`src/rtl/csi2_pkg.sv`:
```
// Shared CSI-2 definitions: data-type codes, parser state encoding, header ECC.
// Latency: n/a (types, constants and a pure function).
// Backpressure: n/a.
package csi2_pkg;

   localparam logic [5:0]  DT_FS       = 6'h00;
   localparam logic [5:0]  DT_FE       = 6'h01;
   localparam logic [5:0]  DT_LS       = 6'h02;
   localparam logic [5:0]  DT_LE       = 6'h03;
   localparam logic [5:0]  DT_RAW10    = 6'h2B;
   // Data types below this value are short packets (no payload, no CRC).
   localparam logic [5:0]  DT_LONG_MIN = 6'h10;
   localparam logic [15:0] CRC_INIT    = 16'hFFFF;

   typedef enum logic [1:0] {
      IDLE = 2'd0,
      HDR  = 2'd1,
      PAY  = 2'd2,
      CRC  = 2'd3
   } state_e;

   // CSI-2 6-bit Hamming parity over the 24 header bits {WC[15:0], DI[7:0]}.
   function automatic logic [5:0] csi2_ecc6(input logic [23:0] d);
      logic [5:0] p;
      p[0] = d[0]^d[1]^d[2]^d[4]^d[5]^d[7]^d[10]^d[11]^d[13]^d[16]^d[20]^d[21]^d[22]^d[23];
      p[1] = d[0]^d[1]^d[3]^d[4]^d[6]^d[8]^d[10]^d[12]^d[14]^d[17]^d[20]^d[21]^d[22]^d[23];
      p[2] = d[0]^d[2]^d[3]^d[5]^d[6]^d[9]^d[11]^d[12]^d[15]^d[18]^d[20]^d[21]^d[22];
      p[3] = d[1]^d[2]^d[3]^d[7]^d[8]^d[9]^d[13]^d[14]^d[15]^d[19]^d[20]^d[21]^d[23];
      p[4] = d[4]^d[5]^d[6]^d[7]^d[8]^d[9]^d[16]^d[17]^d[18]^d[19]^d[20]^d[22]^d[23];
      p[5] = d[10]^d[11]^d[12]^d[13]^d[14]^d[15]^d[16]^d[17]^d[18]^d[19]^d[21]^d[22]^d[23];
      return p;
   endfunction

endpackage

```
`src/rtl/csi2_pkt_parser_if.sv`:
```
// Bundle between the lane merger, the packet parser and the RAW10 unpacker.
// Latency: n/a (wiring only).
// Backpressure: none; in_vld low is a stall, there is no ready.
// Signals: in_vld/in_sop/in_data (byte stream in), raw_vld/raw_data/raw_vsync (pixel side),
//          line_start/frame_end/frame_num (framing), err_ecc/err_crc/err_wc/err_trunc (status).
interface csi2_pkt_parser_if;
   logic        in_vld;
   logic        in_sop;
   logic [15:0] in_data;
   logic        raw_vld;
   logic [15:0] raw_data;
   logic        raw_vsync;
   logic        line_start;
   logic        frame_end;
   logic [15:0] frame_num;
   logic        err_ecc;
   logic        err_crc;
   logic        err_wc;
   logic        err_trunc;

   // Upstream side: drives the byte stream, observes parser outputs.
   modport master (
      output in_vld, in_sop, in_data,
      input  raw_vld, raw_data, raw_vsync, line_start, frame_end, frame_num,
      input  err_ecc, err_crc, err_wc, err_trunc
   );

   // Parser side.
   modport slave (
      input  in_vld, in_sop, in_data,
      output raw_vld, raw_data, raw_vsync, line_start, frame_end, frame_num,
      output err_ecc, err_crc, err_wc, err_trunc
   );
endinterface

```
`src/rtl/csi2_crc16_x2.sv`:
```
// Next-state of the CSI-2 payload CRC-16 after two bytes (data[7:0] first, each LSB-first).
// Latency: combinational.
// Backpressure: n/a; the caller decides when to register crc_nxt.
// Ports: crc = current CRC, data = payload word, crc_nxt = CRC after both bytes.
module csi2_crc16_x2 (
   input  logic [15:0] crc,
   input  logic [15:0] data,
   output logic [15:0] crc_nxt
);

   logic [15:0] c_v;
   logic        fb_v;

   // Reflected form of x^16+x^12+x^5+1: shifting right and XORing 0x8408
   // processes bits LSB-first, which is the CSI-2 wire order.
   always_comb begin
      c_v  = crc;
      fb_v = 1'b0;
      for (int i = 0; i < 16; i++) begin
         fb_v = c_v[0] ^ data[i];
         c_v  = {1'b0, c_v[15:1]} ^ (fb_v ? 16'h8408 : 16'h0000);
      end
      crc_nxt = c_v;
   end

endmodule

```
`src/rtl/csi2_pkt_parser.sv`:
```
// CSI-2 2-lane packet parser: decodes headers, forwards RAW10 payload on VC_SEL, checks ECC/CRC.
// Latency: every output is registered, 1 clk after the in_vld word that causes it.
// Backpressure: none; in_vld low stalls all state and produces no pulses.
// Ports: clk, reset (sync, active-high); bus (slave) carries in_* stream and all outputs.
module csi2_pkt_parser #(
   parameter logic [1:0] VC_SEL   = 2'd0,
   parameter logic [5:0] DT_RAW10 = 6'h2B
) (
   input logic              clk,
   input logic              reset,
   csi2_pkt_parser_if.slave bus
);
   import csi2_pkg::*;

   state_e      state_q, state_d;
   logic [15:0] word0_q, word0_d;
   logic [16:0] cnt_q, cnt_d;
   logic        fwd_q, fwd_d;
   logic [15:0] crc_q, crc_d;
   logic [15:0] crc_nxt;

   logic        raw_vld_q, raw_vld_d;
   logic [15:0] raw_data_q, raw_data_d;
   logic        raw_vsync_q, raw_vsync_d;
   logic        line_start_q, line_start_d;
   logic        frame_end_q, frame_end_d;
   logic [15:0] frame_num_q, frame_num_d;
   logic        err_ecc_q, err_ecc_d;
   logic        err_crc_q, err_crc_d;
   logic        err_wc_q, err_wc_d;
   logic        err_trunc_q, err_trunc_d;

   // Header fields: word0 was latched on SOP, the current in_data is word1.
   logic [7:0]  di;
   logic [1:0]  vc;
   logic [5:0]  dt;
   logic [15:0] wc;
   logic        ecc_ok;
   logic        raw_sel;
   logic        wc_ok;

   assign di      = word0_q[7:0];
   assign vc      = di[7:6];
   assign dt      = di[5:0];
   assign wc      = {bus.in_data[7:0], word0_q[15:8]};
   assign ecc_ok  = (bus.in_data[15:8] == {2'b00, csi2_ecc6({wc, di})});
   assign raw_sel = (vc == VC_SEL) && (dt == DT_RAW10);
   // RAW10 packs 4 pixels in 5 bytes; 2 bytes/clk means a whole line must be a multiple of 10.
   assign wc_ok   = (wc != 16'd0) && ((wc % 16'd10) == 16'd0);

   csi2_crc16_x2 u_crc (
      .crc     (crc_q),
      .data    (bus.in_data),
      .crc_nxt (crc_nxt)
   );

   always_comb begin
      state_d      = state_q;
      word0_d      = word0_q;
      cnt_d        = cnt_q;
      fwd_d        = fwd_q;
      crc_d        = crc_q;
      raw_vld_d    = 1'b0;
      raw_data_d   = raw_data_q;
      raw_vsync_d  = 1'b0;
      line_start_d = 1'b0;
      frame_end_d  = 1'b0;
      frame_num_d  = frame_num_q;
      err_ecc_d    = 1'b0;
      err_crc_d    = 1'b0;
      err_wc_d     = 1'b0;
      err_trunc_d  = 1'b0;

      if (bus.in_vld) begin
         if (bus.in_sop) begin
            // A new packet always wins; anything in flight is abandoned.
            err_trunc_d = (state_q != IDLE);
            word0_d     = bus.in_data;
            state_d     = HDR;
         end else begin
            case (state_q)
               IDLE: state_d = IDLE;
               HDR: begin
                  crc_d = CRC_INIT;
                  fwd_d = 1'b0;
                  if (!ecc_ok) begin
                     err_ecc_d = 1'b1;
                     state_d   = IDLE;
                  end else if (dt < DT_LONG_MIN) begin
                     state_d = IDLE;
                     if (vc == VC_SEL) begin
                        if (dt == DT_FS) begin
                           raw_vsync_d = 1'b1;
                           frame_num_d = wc;
                        end
                        frame_end_d = (dt == DT_FE);
                     end
                  end else begin
                     fwd_d        = raw_sel && wc_ok;
                     line_start_d = raw_sel && wc_ok;
                     err_wc_d     = raw_sel && !wc_ok;
                     // Discarded packets also swallow the CRC word, hence +2 bytes.
                     cnt_d        = (raw_sel && wc_ok) ? {2'b00, wc[15:1]}
                                                       : (({1'b0, wc} + 17'd3) >> 1);
                     state_d      = PAY;
                  end
               end
               PAY: begin
                  if (fwd_q) begin
                     raw_vld_d  = 1'b1;
                     raw_data_d = bus.in_data;
                     crc_d      = crc_nxt;
                  end
                  cnt_d = cnt_q - 17'd1;
                  if (cnt_q == 17'd1) begin
                     state_d = fwd_q ? CRC : IDLE;
                  end
               end
               CRC: begin
                  err_crc_d = (bus.in_data != crc_q);
                  state_d   = IDLE;
               end
               default: state_d = IDLE;
            endcase
         end
      end
   end

   always_ff @(posedge clk) begin
      if (reset) begin
         state_q      <= IDLE;
         word0_q      <= 16'h0000;
         cnt_q        <= 17'd0;
         fwd_q        <= 1'b0;
         crc_q        <= CRC_INIT;
         raw_vld_q    <= 1'b0;
         raw_data_q   <= 16'h0000;
         raw_vsync_q  <= 1'b0;
         line_start_q <= 1'b0;
         frame_end_q  <= 1'b0;
         frame_num_q  <= 16'h0000;
         err_ecc_q    <= 1'b0;
         err_crc_q    <= 1'b0;
         err_wc_q     <= 1'b0;
         err_trunc_q  <= 1'b0;
      end else begin
         state_q      <= state_d;
         word0_q      <= word0_d;
         cnt_q        <= cnt_d;
         fwd_q        <= fwd_d;
         crc_q        <= crc_d;
         raw_vld_q    <= raw_vld_d;
         raw_data_q   <= raw_data_d;
         raw_vsync_q  <= raw_vsync_d;
         line_start_q <= line_start_d;
         frame_end_q  <= frame_end_d;
         frame_num_q  <= frame_num_d;
         err_ecc_q    <= err_ecc_d;
         err_crc_q    <= err_crc_d;
         err_wc_q     <= err_wc_d;
         err_trunc_q  <= err_trunc_d;
      end
   end

   assign bus.raw_vld    = raw_vld_q;
   assign bus.raw_data   = raw_data_q;
   assign bus.raw_vsync  = raw_vsync_q;
   assign bus.line_start = line_start_q;
   assign bus.frame_end  = frame_end_q;
   assign bus.frame_num  = frame_num_q;
   assign bus.err_ecc    = err_ecc_q;
   assign bus.err_crc    = err_crc_q;
   assign bus.err_wc     = err_wc_q;
   assign bus.err_trunc  = err_trunc_q;

endmodule

```
`src/flat_wrapper.sv`:
```
// flat-port wrapper written by rule: the top's interface ports become plain ports
module csi2_pkt_parser_flat import csi2_pkg::*;
#(
   parameter logic [1:0] VC_SEL   = 2'd0,
   parameter logic [5:0] DT_RAW10 = 6'h2B
)
  (clk, reset, bus_in_vld, bus_in_sop, bus_in_data, bus_raw_vld, bus_raw_data, bus_raw_vsync, bus_line_start, bus_frame_end, bus_frame_num, bus_err_ecc, bus_err_crc, bus_err_wc, bus_err_trunc);
  csi2_pkt_parser_if bus_i ();
  input logic clk;
  input logic reset;
  input wire logic [$bits(bus_i.in_vld)-1:0] bus_in_vld;
  input wire logic [$bits(bus_i.in_sop)-1:0] bus_in_sop;
  input wire logic [$bits(bus_i.in_data)-1:0] bus_in_data;
  output wire logic [$bits(bus_i.raw_vld)-1:0] bus_raw_vld;
  output wire logic [$bits(bus_i.raw_data)-1:0] bus_raw_data;
  output wire logic [$bits(bus_i.raw_vsync)-1:0] bus_raw_vsync;
  output wire logic [$bits(bus_i.line_start)-1:0] bus_line_start;
  output wire logic [$bits(bus_i.frame_end)-1:0] bus_frame_end;
  output wire logic [$bits(bus_i.frame_num)-1:0] bus_frame_num;
  output wire logic [$bits(bus_i.err_ecc)-1:0] bus_err_ecc;
  output wire logic [$bits(bus_i.err_crc)-1:0] bus_err_crc;
  output wire logic [$bits(bus_i.err_wc)-1:0] bus_err_wc;
  output wire logic [$bits(bus_i.err_trunc)-1:0] bus_err_trunc;
  assign bus_i.in_vld = bus_in_vld;
  assign bus_i.in_sop = bus_in_sop;
  assign bus_i.in_data = bus_in_data;
  assign bus_raw_vld = bus_i.raw_vld;
  assign bus_raw_data = bus_i.raw_data;
  assign bus_raw_vsync = bus_i.raw_vsync;
  assign bus_line_start = bus_i.line_start;
  assign bus_frame_end = bus_i.frame_end;
  assign bus_frame_num = bus_i.frame_num;
  assign bus_err_ecc = bus_i.err_ecc;
  assign bus_err_crc = bus_i.err_crc;
  assign bus_err_wc = bus_i.err_wc;
  assign bus_err_trunc = bus_i.err_trunc;
  csi2_pkt_parser #(.VC_SEL(VC_SEL), .DT_RAW10(DT_RAW10)) u_core (.clk(clk), .reset(reset), .bus(bus_i));
endmodule
```
`config.mk`:
```
export PLATFORM = ihp-sg13g2
export DESIGN_NAME = csi2_pkt_parser_flat
export DESIGN_NICKNAME = d
export VERILOG_FILES = /design/src/rtl/csi2_pkg.sv /design/src/rtl/csi2_pkt_parser_if.sv /design/src/rtl/csi2_crc16_x2.sv /design/src/rtl/csi2_pkt_parser.sv /design/src/flat_wrapper.sv
export SDC_FILE = /design/constraint.sdc
export NUM_CORES = 1
export LEC_CHECK = 0
export BUFFER_PORTS_ARGS = -buffer_cell sg13g2_buf_2
export CAP_MARGIN = 20
export CORE_UTILIZATION = 55
export DETAILED_ROUTE_END_ITERATION = 10
export GPL_ROUTABILITY_DRIVEN = 0
export PLACE_DENSITY = 0.74
export REMOVE_ABC_BUFFERS = 1
export SYNTH_ARGS = -nofsm -noshare
export SYNTH_HDL_FRONTEND = slang
export SYNTH_HIERARCHICAL = 1
export SYNTH_SLANG_ARGS = --single-unit
export TNS_END_PERCENT = 1
```
`constraint.sdc`:
```
create_clock -name clk -period 3.6 [get_ports clk]
set_input_delay 0.18 -clock clk [delete_from_list [all_inputs] [get_ports clk]]
set_output_delay 0.18 -clock clk [all_outputs]
set_load 0.01 [all_outputs]
```
**Yosys cells after proc, flatten, opt, wreduce, memory -nomap -nowiden**

Cells that the tools add are included.

- Add/subtract/negate cells: 2
- Multiply operators: 0
- Div/mod/pow operators: 1
- Magnitude comparators: 1
- Equal/unequal tests: 12
- Shift operators: 0
- Muxes and demuxes: 33
- Bitwise operators: 113
- Reduce and logical (&&, ||, !) cells: 26

Operator list:

| cell | number |
|---|---|
| 16-bit two-way mux | 18 |
| 15-bit by 16-bit XOR with 16-bit output | 16 |
| 1-bit XOR | 89 |
| 17-bit two-way mux | 2 |
| 17-bit one-hot mux with 2 select lines | 1 |
| 16-bit one-hot mux with 2 select lines | 1 |
| 16-bit by 2-bit adder with 17-bit output (second input constant) | 1 |
| 17-bit by 1-bit equality test with 1-bit output (second input constant) | 1 |
| 17-bit by 1-bit subtractor with 17-bit output (second input constant) | 1 |
| 16-bit zero test | 1 |
| 16-bit by 4-bit modulo with 16-bit output (second input constant) | 1 |
| 16-bit != test | 1 |
| 16-bit nonzero test | 1 |
| 4-bit OR reduction | 3 |
| 2-bit two-way mux | 5 |
| 8-bit by 6-bit equality test with 1-bit output | 1 |
| 1-bit inverter | 8 |
| 4-bit AND reduction | 2 |
| 7-bit AND reduction | 1 |
| 7-bit OR reduction | 1 |
| 6-bit by 1-bit equality test with 1-bit output (second input constant) | 1 |
| 6-bit equality test (second input constant) | 1 |
| 6-bit zero test | 1 |
| 6-bit by 5-bit < comparator with 1-bit output (second input constant) | 1 |
| other kinds (17) | 29 |

- Bits in registers: 92
- Bits in latches: 0
- RAM bits: 0
- Bits in read-only memories: 0
- Bits of input ports: 20
- Word-level logic and storage cells: 203
- Memories: 0

**Depth between registers and ports, before layout**

Gate-level depths: netlist of the first run.

- Depth in word-level cells: 50
- Mapped depth: 25

**Cells and area by module**

Netlist of the first run, hierarchy kept.

By module, submodules not included:

| module | instances | cells an instance | area each (sq um) | seq. area each (sq um) |
|---|---|---|---|---|
| csi2_pkt_parser | 1 | 903 | 12,446.2 | 4,507.0 |
| csi2_crc16_x2 | 1 | 54 | 776.6 | 0.0 |

**Least setup slack after synthesis of the first run**

Ideal clock, no wire load.

- Kind: input port to flip-flop
- Start point: input port bus_in_data[5]
- End point: register u_core.cnt_q[7]
- Library setup time: 0.139 ns
- Data arrival time: 2.856 ns
- Data required time: 3.461 ns
- Path slack: 0.605 ns
- Stages on the path: 19
- Cell sequence: buf_8 > xnor2_1 > mux2_1 > a221oi_1 > mux2_1 > a221oi_1 > or4_1 > nor4_2 > a21oi_2 > a221oi_1 > and4_1 > a221oi_1 > nor4_2 > and4_2 > nand3_1 > buf_4 > buf_16 > a21o_1 > a221oi_1

- Word-level cells in the longest chain between the ends: 8

Ends and longest elaborated chain:

| item | RTL line | RTL |
|---|---|---|
| start, declared | flat_wrapper.sv:13 | `input wire logic [$bits(bus_i.in_data)-1:0] bus_in_data;` |
| 16-bit by 4-bit modulo with 16-bit output | csi2_pkt_parser.sv:49 | `assign wc_ok = (wc != 16'd0) && ((wc % 16'd10) == 16'd0);` |
| 16-bit zero test | csi2_pkt_parser.sv:49 |  |
| 1-bit logical AND | csi2_pkt_parser.sv:49 |  |
| 1-bit logical AND | csi2_pkt_parser.sv:103 | `cnt_d = (raw_sel && wc_ok) ? {2'b00, wc[15:1]}` |
| 16-bit two-way mux | csi2_pkt_parser.sv:103 |  |
| 17-bit two-way mux | csi2_pkt_parser.sv:89 | `end else if (dt < DT_LONG_MIN) begin` |
| 17-bit two-way mux | csi2_pkt_parser.sv:86 | `if (!ecc_ok) begin` |
| 17-bit one-hot mux with 2 select lines | csi2_pkt_parser.sv:81 | `case (state_q)` |
| end signal, assigned | csi2_pkt_parser.sv:149 | `cnt_q <= cnt_d;` |
| end, declared | csi2_pkt_parser.sv:17 | `logic [16:0] cnt_q, cnt_d;` |

Parallel ways exist; a longest one is shown, timed or not. The select of a mux whose other input is x is not followed.
A chain may end at the register's enable or synchronous reset.

**Final worst setup path of the first run**

- Start point: input port bus_in_data[6]
- End point: register u_core.cnt_q[11]

The elaborated chain is that of the path after synthesis.

==> reports/metrics.yaml, run 1 <==
logic_synthesis:
  avgSynthCellArea_um2: 13.8
  netlist_area_um2: 13200
  synth_area_leaders: "dfrbpq_1, xnor2_1, nand2_1"
  synth_top_area_frac: 0.341
  yosysTopAreaCell: "dfrbpq_1"
  ys_ff_latch: 92
  ys_warn_count: 5
  synth.most_common_cell: "nand2_1"
  yosysSeqAreaShare: 0.341
  ys_types: 35
  synth-main-ff-cell: "dfrbpq_1"
  synthesis.instances: 957
  synth_common_cells: "nand2_1, xnor2_1, dfrbpq_1, a21oi_1, buf_1"
critical_path:
  end_kind: "flop"
  required_ps: 3770
  crit_chain: "buf_2, nor2b_1, xnor2_1, a221oi_1, a22oi_1, and4_1, or4_1, nor4_2, a21oi_2, a221oi_1, and4_1, a221oi_1, nor4_2, and4_2, nand3_1, buf_1, nand4_1, xor2_1, a221oi_1"
  path_buf_inv: 2
  worst_path_largest_cell_delay_ps: 360
  regToRegSetupSlack_ps: 560
  path_class: "input pin to flop"
  crit_fanout: 8
  path_delay_family: "simple AND/OR/NAND/NOR gates"
  cp_data_arrival_time_ps: 3450
  cp-start-kind: "input pin"
  cp_slowest_cell: "nor4_2"
  crit_top_cell: "a221oi_1"
routing:
  wl_per_cell_um: 25.3
  first_iter_violations: 441
  dr.pass1.iters: 5
  wl_um: 28500
  postRouteAntennaNets: 0
  dr_total_vias: 7143
  route.detailed.drc: 0
  viasPerCell: 6.33
grt:
  grt_pass1_wl_um: 44600
  grt_max_degree: 17
  grtUsageTotal: 0.106
  grt_overflow: 0
  grt_pass1_vias: 6788
  antenna_found_initial: 0
power_and_ir_drop:
  p_leak_nw: 591
  netSwitchingFraction: 0.204
  p_clk_frac: 0.351
  p_seq_frac: 0.493
  p_int_mw: 2.22
  p_per_area_nw_per_um2: 185
  combPwrFrac: 0.156
  power.total_mw: 2.79
  power.switching_mw: 0.569
  irDropWorstVdd_mv: 5.10
clock_tree:
  cts_tree: "built"
  htree_levels: 4
  cts_hold_buffers: 0
  cts_sinks: 92
  cts_root_buf: "buf_8"
  cts_setup_buffers: 0
  postCtsResizedCells: 0
  clkLatencyLatePin_ps: 310
  clk_pin_slew_worst_paths_ps: 30
  cts_buffers: 17
  cts_buffer_depth: 2
place:
  io_buffers: 59
  post-dp-hpwl_um: 22400
floorplanning:
  die_w_um: 190
  start_util: 0.566
  taps: 0
  io-pin-count: 60
  die-area_um2: 36100
  rows: 40
  fp.dieH_um: 190
  core_area_um2: 23400
timing:
  setup_tns_ps: 0
  relSlewSlack: 0.805
  worstMarginPinSlew_ps: 489
  hold_violations: 0
  drv_fanout: 1
  skew_ps: 26.0
  final-max-slew-violation-count: 0
  rsz0062_at_grt: "no"
  final.period_utilization: 0.910
  fin_crit_ps: 3280
  fmax_mhz: 305
  finalSetupViolCount: 0
final_layout:
  drive_gt1_frac: 0.0754
  n_antenna_cell: 0
  nets: 1146
  area_growth_pct: 14.2
min_path:
  hold_class: "input pin to flop"
outcome:
  violations: "max-fanout violations"
  status: "complete, but fails checks"
flow_run:
  drv_cap: 0
## sequential cells by signal, summed over array words and instances (netlist names)
signal                 count
u_core/bus.frame_num      16
u_core/word0_q            16
u_core/bus.err_crc         1
u_core/bus.err_wc          1
u_core/bus.raw_vsync       1
u_core/cnt_q              17
u_core/bus.line_start      1
u_core/bus.err_ecc         1
u_core/bus.frame_end       1
u_core/bus.raw_vld         1
u_core/crc_q              16
u_core/bus.err_trunc       1
u_core/state_q             2
u_core/bus.raw_data       16
u_core/fwd_q               1
## cell families (layout without fill, tap and decap cells)
group | Yosys count | count (layout) | share of synthesized area
xor+xnor | 132 | 132 | 0.145
other cells | 1 | 92 | 0.000549
buf+inv | 107 | 187 | 0.0639
simple gates | 427 | 427 | 0.290
flops | 92 | 92 | 0.341
compound gates | 189 | 189 | 0.147
mux | 9 | 9 | 0.0123
## power groups by stage
stage / registers, mW / logic, mW / clock network [mW]
6_report: 1.38 / 0.436 / 0.980
5_1_grt: 1.38 / 0.473 / 1.04
4_1_cts: 1.38 / 0.427 / 0.997
3_5_place_dp: 1.39 / 0.423 / 0
3_3_place_gp: 1.39 / 0.420 / 0
2_1_floorplan: 1.39 / 0.305 / 0
## through the flow
stage	cells	hold slack (ps)	utilization	area, µm²	setup slack (ps)
6_report	1128	103	0.646	15100	323
5_1_grt	1128	88.6	0.646	15100	101
4_1_cts	1128	82.1	0.646	15100	362
3_5_place_dp	1107	291	0.613	14300	51.3
3_3_place_gp	1107	287	0.613	14300	201
2_1_floorplan	960	233	-	13100	272
## layout by cell type, fill, tap and decap left out, types with 18 or more instances in the layout
cell type	count
nand2_1	129
xnor2_1	117
dfrbpq_1	92
tiehi	92
buf_1	85
a21oi_1	81
buf_2	61
nand2b_1	57
o21ai_1	50
nor2_1	50
nand3_1	34
and2_1	30
nand4_1	25
nor3_1	24
a221oi_1	24
inv_1	23
nand3b_1	18
## tightest hold or removal path: cells and delay by family
kind | cells | cell delay [ps]
compound gates | 2 | 120
buf+inv | 1 | 80
## final cells by class
class / instances / area (µm²)
sequential: 92 / 4510
multi-input combinational: 757 / 7860
tie: 92 / 668
timing repair buffer: 147 / 1180
clock inverter: 4 / 21.8
clock buffer: 17 / 749
fill: 1228 / 8270
inverter: 19 / 103
## worst paths after layout
kind / startpoint / to / cells past startpoint
max reg2reg: u_core/word0_q[15]$_SDFFE_PP0P_ / u_core/cnt_q[11]$_SDFFE_PP0P_ / 17
max: bus_in_data[6] / u_core/cnt_q[11]$_SDFFE_PP0P_ / 19
min: bus_in_vld / u_core/state_q[0]$_SDFFE_PP0P_ / 3
min reg2reg: u_core/bus.raw_data[5]$_SDFFE_PP0P_ / u_core/bus.raw_data[5]$_SDFFE_PP0P_ / 2
## per-layer routing
metal	vias to the layer above	global-route usage	routed length, µm
Metal5	-	0	0
Metal4	0	0.000124	1150
Metal2	3323	0.272	14900
Metal3	233	0.162	12400
Metal1	3587	-	-
No activity file was read; power rests on OpenSTA's default activity.
==> run 2: changes to the inputs <==
--- a/config.mk
+++ b/config.mk
@@ -7,10 +7,12 @@
 export LEC_CHECK = 0
 export BUFFER_PORTS_ARGS = -buffer_cell sg13g2_buf_2
 export CAP_MARGIN = 20
-export CORE_UTILIZATION = 55
+export CELL_PAD_IN_SITES_DETAIL_PLACEMENT = 0
+export CELL_PAD_IN_SITES_GLOBAL_PLACEMENT = 1
+export CORE_UTILIZATION = 48
 export DETAILED_ROUTE_END_ITERATION = 10
 export GPL_ROUTABILITY_DRIVEN = 0
-export PLACE_DENSITY = 0.74
+export PLACE_DENSITY = 0.81
 export REMOVE_ABC_BUFFERS = 1
 export SYNTH_ARGS = -nofsm -noshare
 export SYNTH_HDL_FRONTEND = slang
==> reports/metrics.yaml, run 2 (synthesis results as in run 1) <==
outcome:
  status: "complete, but fails checks"  # unchanged
  violations: "max-fanout violations"  # unchanged
place:
  post-dp-hpwl_um: 22700  # was 22,400 µm
  io_buffers: 59  # unchanged
  pre_cts_ws_ps: 177  # was 51.3 ps
final_layout:
  final_common_cell: "nand2_1"  # unchanged
  final_cell_mix: "nand2_1, xnor2_1, dfrbpq_1, tiehi, buf_1"  # unchanged
  area_growth_pct: 14.2  # about the same
  nFillCells: 1552  # was 1,228
  largest_reg_flops: 17  # unchanged
  n_antenna_cell: 0  # unchanged
  drive_gt1_frac: 0.0743  # was 0.0754
  nets: 1148  # was 1,146
  largest_register: "u_core/cnt_q"  # unchanged
routing:
  dr.pass1.iters: 5  # unchanged
  dr_total_vias: 6860  # was 7,143
  wl_um: 28300  # was 28,500 µm
  wl_per_cell_um: 25.0  # was 25.3 µm
  postRouteAntennaNets: 0  # unchanged
  viasPerCell: 6.07  # was 6.33
  route.detailed.drc: 0  # unchanged
  first_iter_violations: 461  # was 441
critical_path:
  r2r_cells: 17  # unchanged
  cp.depth: 22  # was 19
  crit_path_end: "u_core/cnt_q[11]$_SDFFE_PP0P_"  # unchanged
  cp-start-kind: "input pin"  # unchanged
  crit_start: "bus_in_data[7]"  # was bus_in_data[6]
  end_kind: "flop"  # unchanged
  regToRegSetupSlack_ps: 700  # was 560 ps
  crit_top_cell: "buf_1"  # was a221oi_1
  crit_chain: "buf_2, buf_1, nand2b_1, a21oi_1, a221oi_1, a22oi_1, buf_1, buf_1, nand2_1, a21o_1, nand4_1, a21oi_1, a22oi_1, and2_1, a221oi_1, nor4_2, and4_2, nand3_1, buf_1, nand4_1, xor2_1, a221oi_1"  # was buf_2, nor2b_1, xnor2_1, a221oi_1, a22oi_1, and4_1, or4_1, nor4_2, a21oi_2, a221oi_1, and4_1, a221oi_1, nor4_2, and4_2, nand3_1, buf_1, nand4_1, xor2_1, a221oi_1
  r2r_end: "u_core/cnt_q[11]$_SDFFE_PP0P_"  # unchanged
  required_ps: 3750  # was 3770 ps
  r2r-start: "u_core/word0_q[15]$_SDFFE_PP0P_"  # unchanged
  cp_slowest_cell: "nand4_1"  # was nor4_2
  path_class: "input pin to flop"  # unchanged
  cp_data_arrival_time_ps: 3320  # was 3450 ps
  path_delay_family: "compound AO/OA/AOI/OAI gates"  # was simple AND/OR/NAND/NOR gates
  path_buf_inv: 5  # was 2
  worst_path_largest_cell_delay_ps: 300  # was 360 ps
  crit_fanout: 8  # unchanged
grt:
  grt_pass1_wl_um: 44300  # was 44,600 µm
  grtUsageTotal: 0.0951  # was 0.106
  antenna_found_initial: 0  # unchanged
  grt_pass1_vias: 6951  # was 6,788
  grt_overflow: 0  # unchanged
  grt_max_degree: 17  # unchanged
timing:
  hold_violations: 0  # unchanged
  worstMarginPinSlew_ps: 428  # was 489 ps
  skew_ps: 5.52  # was 26.0 ps
  setup_tns_ps: 0  # unchanged
  final.period_utilization: 0.880  # was 0.910
  final-max-slew-violation-count: 0  # unchanged
  drv_fanout: 1  # unchanged
  finalSetupViolCount: 0  # unchanged
  relSlewSlack: 0.829  # was 0.805
  fin_crit_ps: 3170  # was 3280 ps
  whs_ps: 66.5  # was 103 ps
  rsz0062_at_grt: "no"  # unchanged
  timing.final.ws_setup_ps: 431  # was 323 ps
  fmax_mhz: 316  # was 305 MHz
clock_tree:
  cts_sinks: 92  # unchanged
  cts_tree: "built"  # unchanged
  postCtsResizedCells: 0  # unchanged
  htree_levels: 4  # unchanged
  clk_pin_slew_worst_paths_ps: 30  # about the same
  cts_buffers: 17  # unchanged
  cts_buffer_depth: 2  # unchanged
  cts_setup_buffers: 0  # unchanged
  cts_root_buf: "buf_8"  # unchanged
  clkLatencyLatePin_ps: 300  # was 310 ps
  cts_hold_buffers: 0  # unchanged
floorplanning:
  die-area_um2: 40400  # was 36,100 µm²
  core_area_um2: 26900  # was 23,400 µm²
  io-pin-count: 60  # unchanged
  fp.dieH_um: 201  # was 190 µm
  die_w_um: 201  # was 190 µm
  rows: 43  # was 40
  taps: 0  # unchanged
  start_util: 0.491  # was 0.566
power_and_ir_drop:
  irDropWorstVdd_mv: 4.77  # was 5.10 mV
  combPwrFrac: 0.155  # was 0.156
  p_seq_frac: 0.492  # was 0.493
  netSwitchingFraction: 0.207  # was 0.204
  power.switching_mw: 0.581  # was 0.569 mW
  p_clk_frac: 0.353  # was 0.351
  p_leak_nw: 805  # was 591 nW
  p_int_mw: 2.22  # about the same
  p_per_area_nw_per_um2: 186  # was 185 nW/µm²
min_path:
  min_path_cells: 2  # was 3
  hold_class: "input pin to flop"  # unchanged
flow_run:
  drv_cap: 0  # unchanged
[run 2: changes by cell type in the layout (fill, tap and decap cells not counted)]
cell	change
buf_1	+3
buf_4	-1
[run 2: layout make-up]
class                           count  area, µm²  share of cell area
Multi-Input combinational cell    757       7860               0.521
Sequential cell                    92       4510               0.298
Timing Repair Buffer              149       1190              0.0789
Clock buffer                       17        749              0.0496
Tie cell                           92        668              0.0442
Inverter                           19        103             0.00685
Clock inverter                      4       21.8             0.00144
[run 2: layer usage]
metal / part of all wire / wire length [µm] / global-route usage / up-vias
Metal5: 0.00092 / 26 / 0 / -
Metal4: 0.028 / 781 / 0.00155 / 4
Metal3: 0.46 / 12900 / 0.158 / 137
Metal2: 0.51 / 14500 / 0.227 / 3126
Metal1: - / - / - / 3593
[run 2: worst min-delay path by stage]
stage | start | endpoint
finish | reset | u_core/bus.raw_data[2]$_SDFFE_PP0P_
global route | reset | u_core/bus.raw_data[2]$_SDFFE_PP0P_
CTS | reset | u_core/bus.raw_data[2]$_SDFFE_PP0P_
detailed placement | u_core/bus.raw_data[13]$_SDFFE_PP0P_ | u_core/bus.raw_data[13]$_SDFFE_PP0P_
global placement | u_core/bus.raw_data[11]$_SDFFE_PP0P_ | u_core/bus.raw_data[11]$_SDFFE_PP0P_
floorplan | reset | u_core/bus.frame_num[0]$_SDFFE_PP0P_
[run 2: worst reg2reg max path: stages, from the launching register on]
cell	delay, ps
dfrbpq_1	240
buf_2	170
nand2_1	90
a221oi_1	180
or3_1	140
a21o_1	130
nand4_1	300
a21oi_1	230
a22oi_1	160
and2_1	120
a221oi_1	180
nor4_2	90
and4_2	110
nand3_1	60
buf_1	160
nand4_1	150
xor2_1	120
a221oi_1	130
[run 2: power groups by stage]
stage | Clock [mW] | Combinational, mW | Sequential, mW
floorplan | 0 | 0.305 | 1.39
global placement | 0 | 0.427 | 1.39
detailed placement | 0 | 0.428 | 1.39
CTS | 1.01 | 0.430 | 1.38
global route | 1.05 | 0.477 | 1.38
finish | 0.991 | 0.436 | 1.38
[run 2: stage by stage]
stage          power (mW)  std cells   util  instance area, µm²
6_report             2.81       1130  0.561               15100
5_1_grt              2.90       1130  0.561               15100
4_1_cts              2.82       1130  0.561               15100
3_5_place_dp         1.82       1109  0.533               14300
3_3_place_gp         1.82       1109  0.533               14300
2_1_floorplan        1.70        960      -               13100
==> run 3: changes to the inputs <==
--- a/config.mk
+++ b/config.mk
@@ -13,7 +13,6 @@
 export DETAILED_ROUTE_END_ITERATION = 10
 export GPL_ROUTABILITY_DRIVEN = 0
 export PLACE_DENSITY = 0.81
-export REMOVE_ABC_BUFFERS = 1
 export SYNTH_ARGS = -nofsm -noshare
 export SYNTH_HDL_FRONTEND = slang
 export SYNTH_HIERARCHICAL = 1
==> reports/metrics.yaml, run 3 (synthesis results as in run 1) <==
routing:
  viasPerCell: 6.19  # was 6.07
  route.detailed.drc: 0  # unchanged
  wl_per_cell_um: 25.7  # was 25.0 µm
  wl_um: 29100  # was 28,300 µm
  dr_total_vias: 6999  # was 6,860
  postRouteAntennaNets: 0  # unchanged
  dr.pass1.iters: 5  # unchanged
  first_iter_violations: 523  # was 461
power_and_ir_drop:
  combPwrFrac: 0.159  # was 0.155
  power.total_mw: 2.81  # about the same
  netSwitchingFraction: 0.208  # was 0.207
  p_per_area_nw_per_um2: 186  # about the same
  p_seq_frac: 0.490  # was 0.492
  p_leak_nw: 795  # was 805 nW
  power.switching_mw: 0.584  # was 0.581 mW
  p_clk_frac: 0.352  # was 0.353
  irDropWorstVdd_mv: 8.35  # was 4.77 mV
  p_int_mw: 2.23  # was 2.22 mW
timing:
  fmax_mhz: 303  # was 316 MHz
  whs_ps: 71.8  # was 66.5 ps
  hold_violations: 0  # unchanged
  skew_ps: 9.28  # was 5.52 ps
  worstMarginPinSlew_ps: 491  # was 428 ps
  rsz0062_at_grt: "no"  # unchanged
  final.period_utilization: 0.916  # was 0.880
  final-max-slew-violation-count: 0  # unchanged
  drv_fanout: 1  # unchanged
  finalSetupViolCount: 0  # unchanged
  timing.final.ws_setup_ps: 302  # was 431 ps
  relSlewSlack: 0.804  # was 0.829
  fin_crit_ps: 3300  # was 3170 ps
  setup_tns_ps: 0  # unchanged
floorplanning:
  core_area_um2: 26900  # unchanged
  rows: 43  # unchanged
  start_util: 0.491  # unchanged
  die-area_um2: 40400  # unchanged
  die_w_um: 201  # unchanged
  io-pin-count: 60  # unchanged
  taps: 0  # unchanged
  fp.dieH_um: 201  # unchanged
final_layout:
  largest_reg_flops: 17  # unchanged
  nets: 1149  # was 1,148
  drive_gt1_frac: 0.0760  # was 0.0743
  layout.cells.non_filler: 1131  # was 1,130
  multiInputGateArea_um2: 7860  # unchanged
  fin_util: 0.562  # was 0.561
  final_common_cell: "nand2_1"  # unchanged
  largest_register: "u_core/cnt_q"  # unchanged
  stdcell_area_um2: 15100  # about the same
  ff_latch_area_um2: 4510  # unchanged
  area_growth_pct: 14.4  # was 14.2%
  final_cell_mix: "nand2_1, xnor2_1, dfrbpq_1, tiehi, buf_1"  # unchanged
  nFillCells: 1594  # was 1,552
  n_antenna_cell: 0  # unchanged
critical_path:
  path_class: "input pin to flop"  # unchanged
  cp_data_arrival_time_ps: 3470  # was 3320 ps
  crit_fanout: 8  # unchanged
  required_ps: 3770  # was 3750 ps
  end_kind: "flop"  # unchanged
  cp-start-kind: "input pin"  # unchanged
clock_tree:
  cts_buffers: 17  # unchanged
  clkLatencyLatePin_ps: 310  # was 300 ps
  cts_buffer_depth: 2  # unchanged
  htree_levels: 4  # unchanged
  cts_root_buf: "buf_8"  # unchanged
  cts_tree: "built"  # unchanged
  clk_pin_slew_worst_paths_ps: 30  # about the same
  cts_sinks: 92  # unchanged
outcome:
  status: "complete, but fails checks"  # unchanged
  violations: "max-fanout violations"  # unchanged
min_path:
  hold_class: "input pin to flop"  # unchanged
grt:
  grt_pass1_vias: 7124  # was 6,951
  grtUsageTotal: 0.0990  # was 0.0951
  grt_overflow: 0  # unchanged
  antenna_found_initial: 0  # unchanged
  grt_pass1_wl_um: 46000  # was 44,300 µm
  grt_max_degree: 17  # unchanged
place:
  pre_cts_ws_ps: -12.3  # was 177 ps
  placed_cells: 1107  # was 1,109
  post-dp-hpwl_um: 23200  # was 22,700 µm
  place_area_um2: 14300  # about the same
  io_buffers: 59  # unchanged
flow_run:
  drv_cap: 0  # unchanged
[run 3: cell count changes in the layout (fill, tap and decap cells not counted), sizes merged]
cell	previous run	this run
buf	166	167
[run 3: per-layer routing]
metal / GRT usage / vias up / routed length (µm)
Metal2: 0.253 / 3186 / 15400
Metal1: - / 3587 / -
Metal3: 0.151 / 226 / 12400
Metal5: 0 / - / 0
Metal4: 0.00232 / 0 / 1370
[run 3: worst paths after layout]
kind	start	to	slack, ps	cells after the start
min reg2reg	u_core/bus.raw_data[1]$_SDFFE_PP0P_	u_core/bus.raw_data[1]$_SDFFE_PP0P_	300	2
min	reset	u_core/bus.raw_data[10]$_SDFFE_PP0P_	70	2
max	bus_in_data[6]	u_core/cnt_q[2]$_SDFFE_PP0P_	300	21
max reg2reg	u_core/word0_q[15]$_SDFFE_PP0P_	u_core/cnt_q[2]$_SDFFE_PP0P_	490	19
[run 3: what timing repair did]
item / CTS / global route
hold buffers: 0 / 0
resized for setup: 0 / 0
setup buffers: 0 / 3
setup endpoints to repair: 0 / 1
[run 3: worst max-delay path, stage by stage]
cell and delay (ps):
buf_2 80, buf_1 130, buf_1 250, inv_1 150
nand3_1 70, a21oi_1 130, nor3_2 220, a21oi_1 80
nor4_1 270, nand2_1 260, and4_1 160, o21ai_1 100
nand4_1 250, and2_1 140, o21ai_1 80, and4_2 210
nand3_1 190, buf_1 200, nand2_1 90, nand4_1 120
a21oi_1 100
[run 3: area by class of cell]
cell class              instances  area share
repair buffers                150      0.0805
multi-input cells             757       0.520
clock buffers                  17      0.0495
inverters                      19     0.00684
tie cells                      92      0.0441
flip-flops and latches         92       0.298
clock inverters                 4     0.00144
[run 3: power by group through the flow]
stage	registers (mW)	logic (mW)	clock network, mW
after detailed placement	1.39	0.431	0
final	1.38	0.446	0.990
after global placement	1.39	0.430	0
after global routing	1.38	0.492	1.05
after CTS	1.38	0.434	1.01
after floorplan	1.38	0.350	0
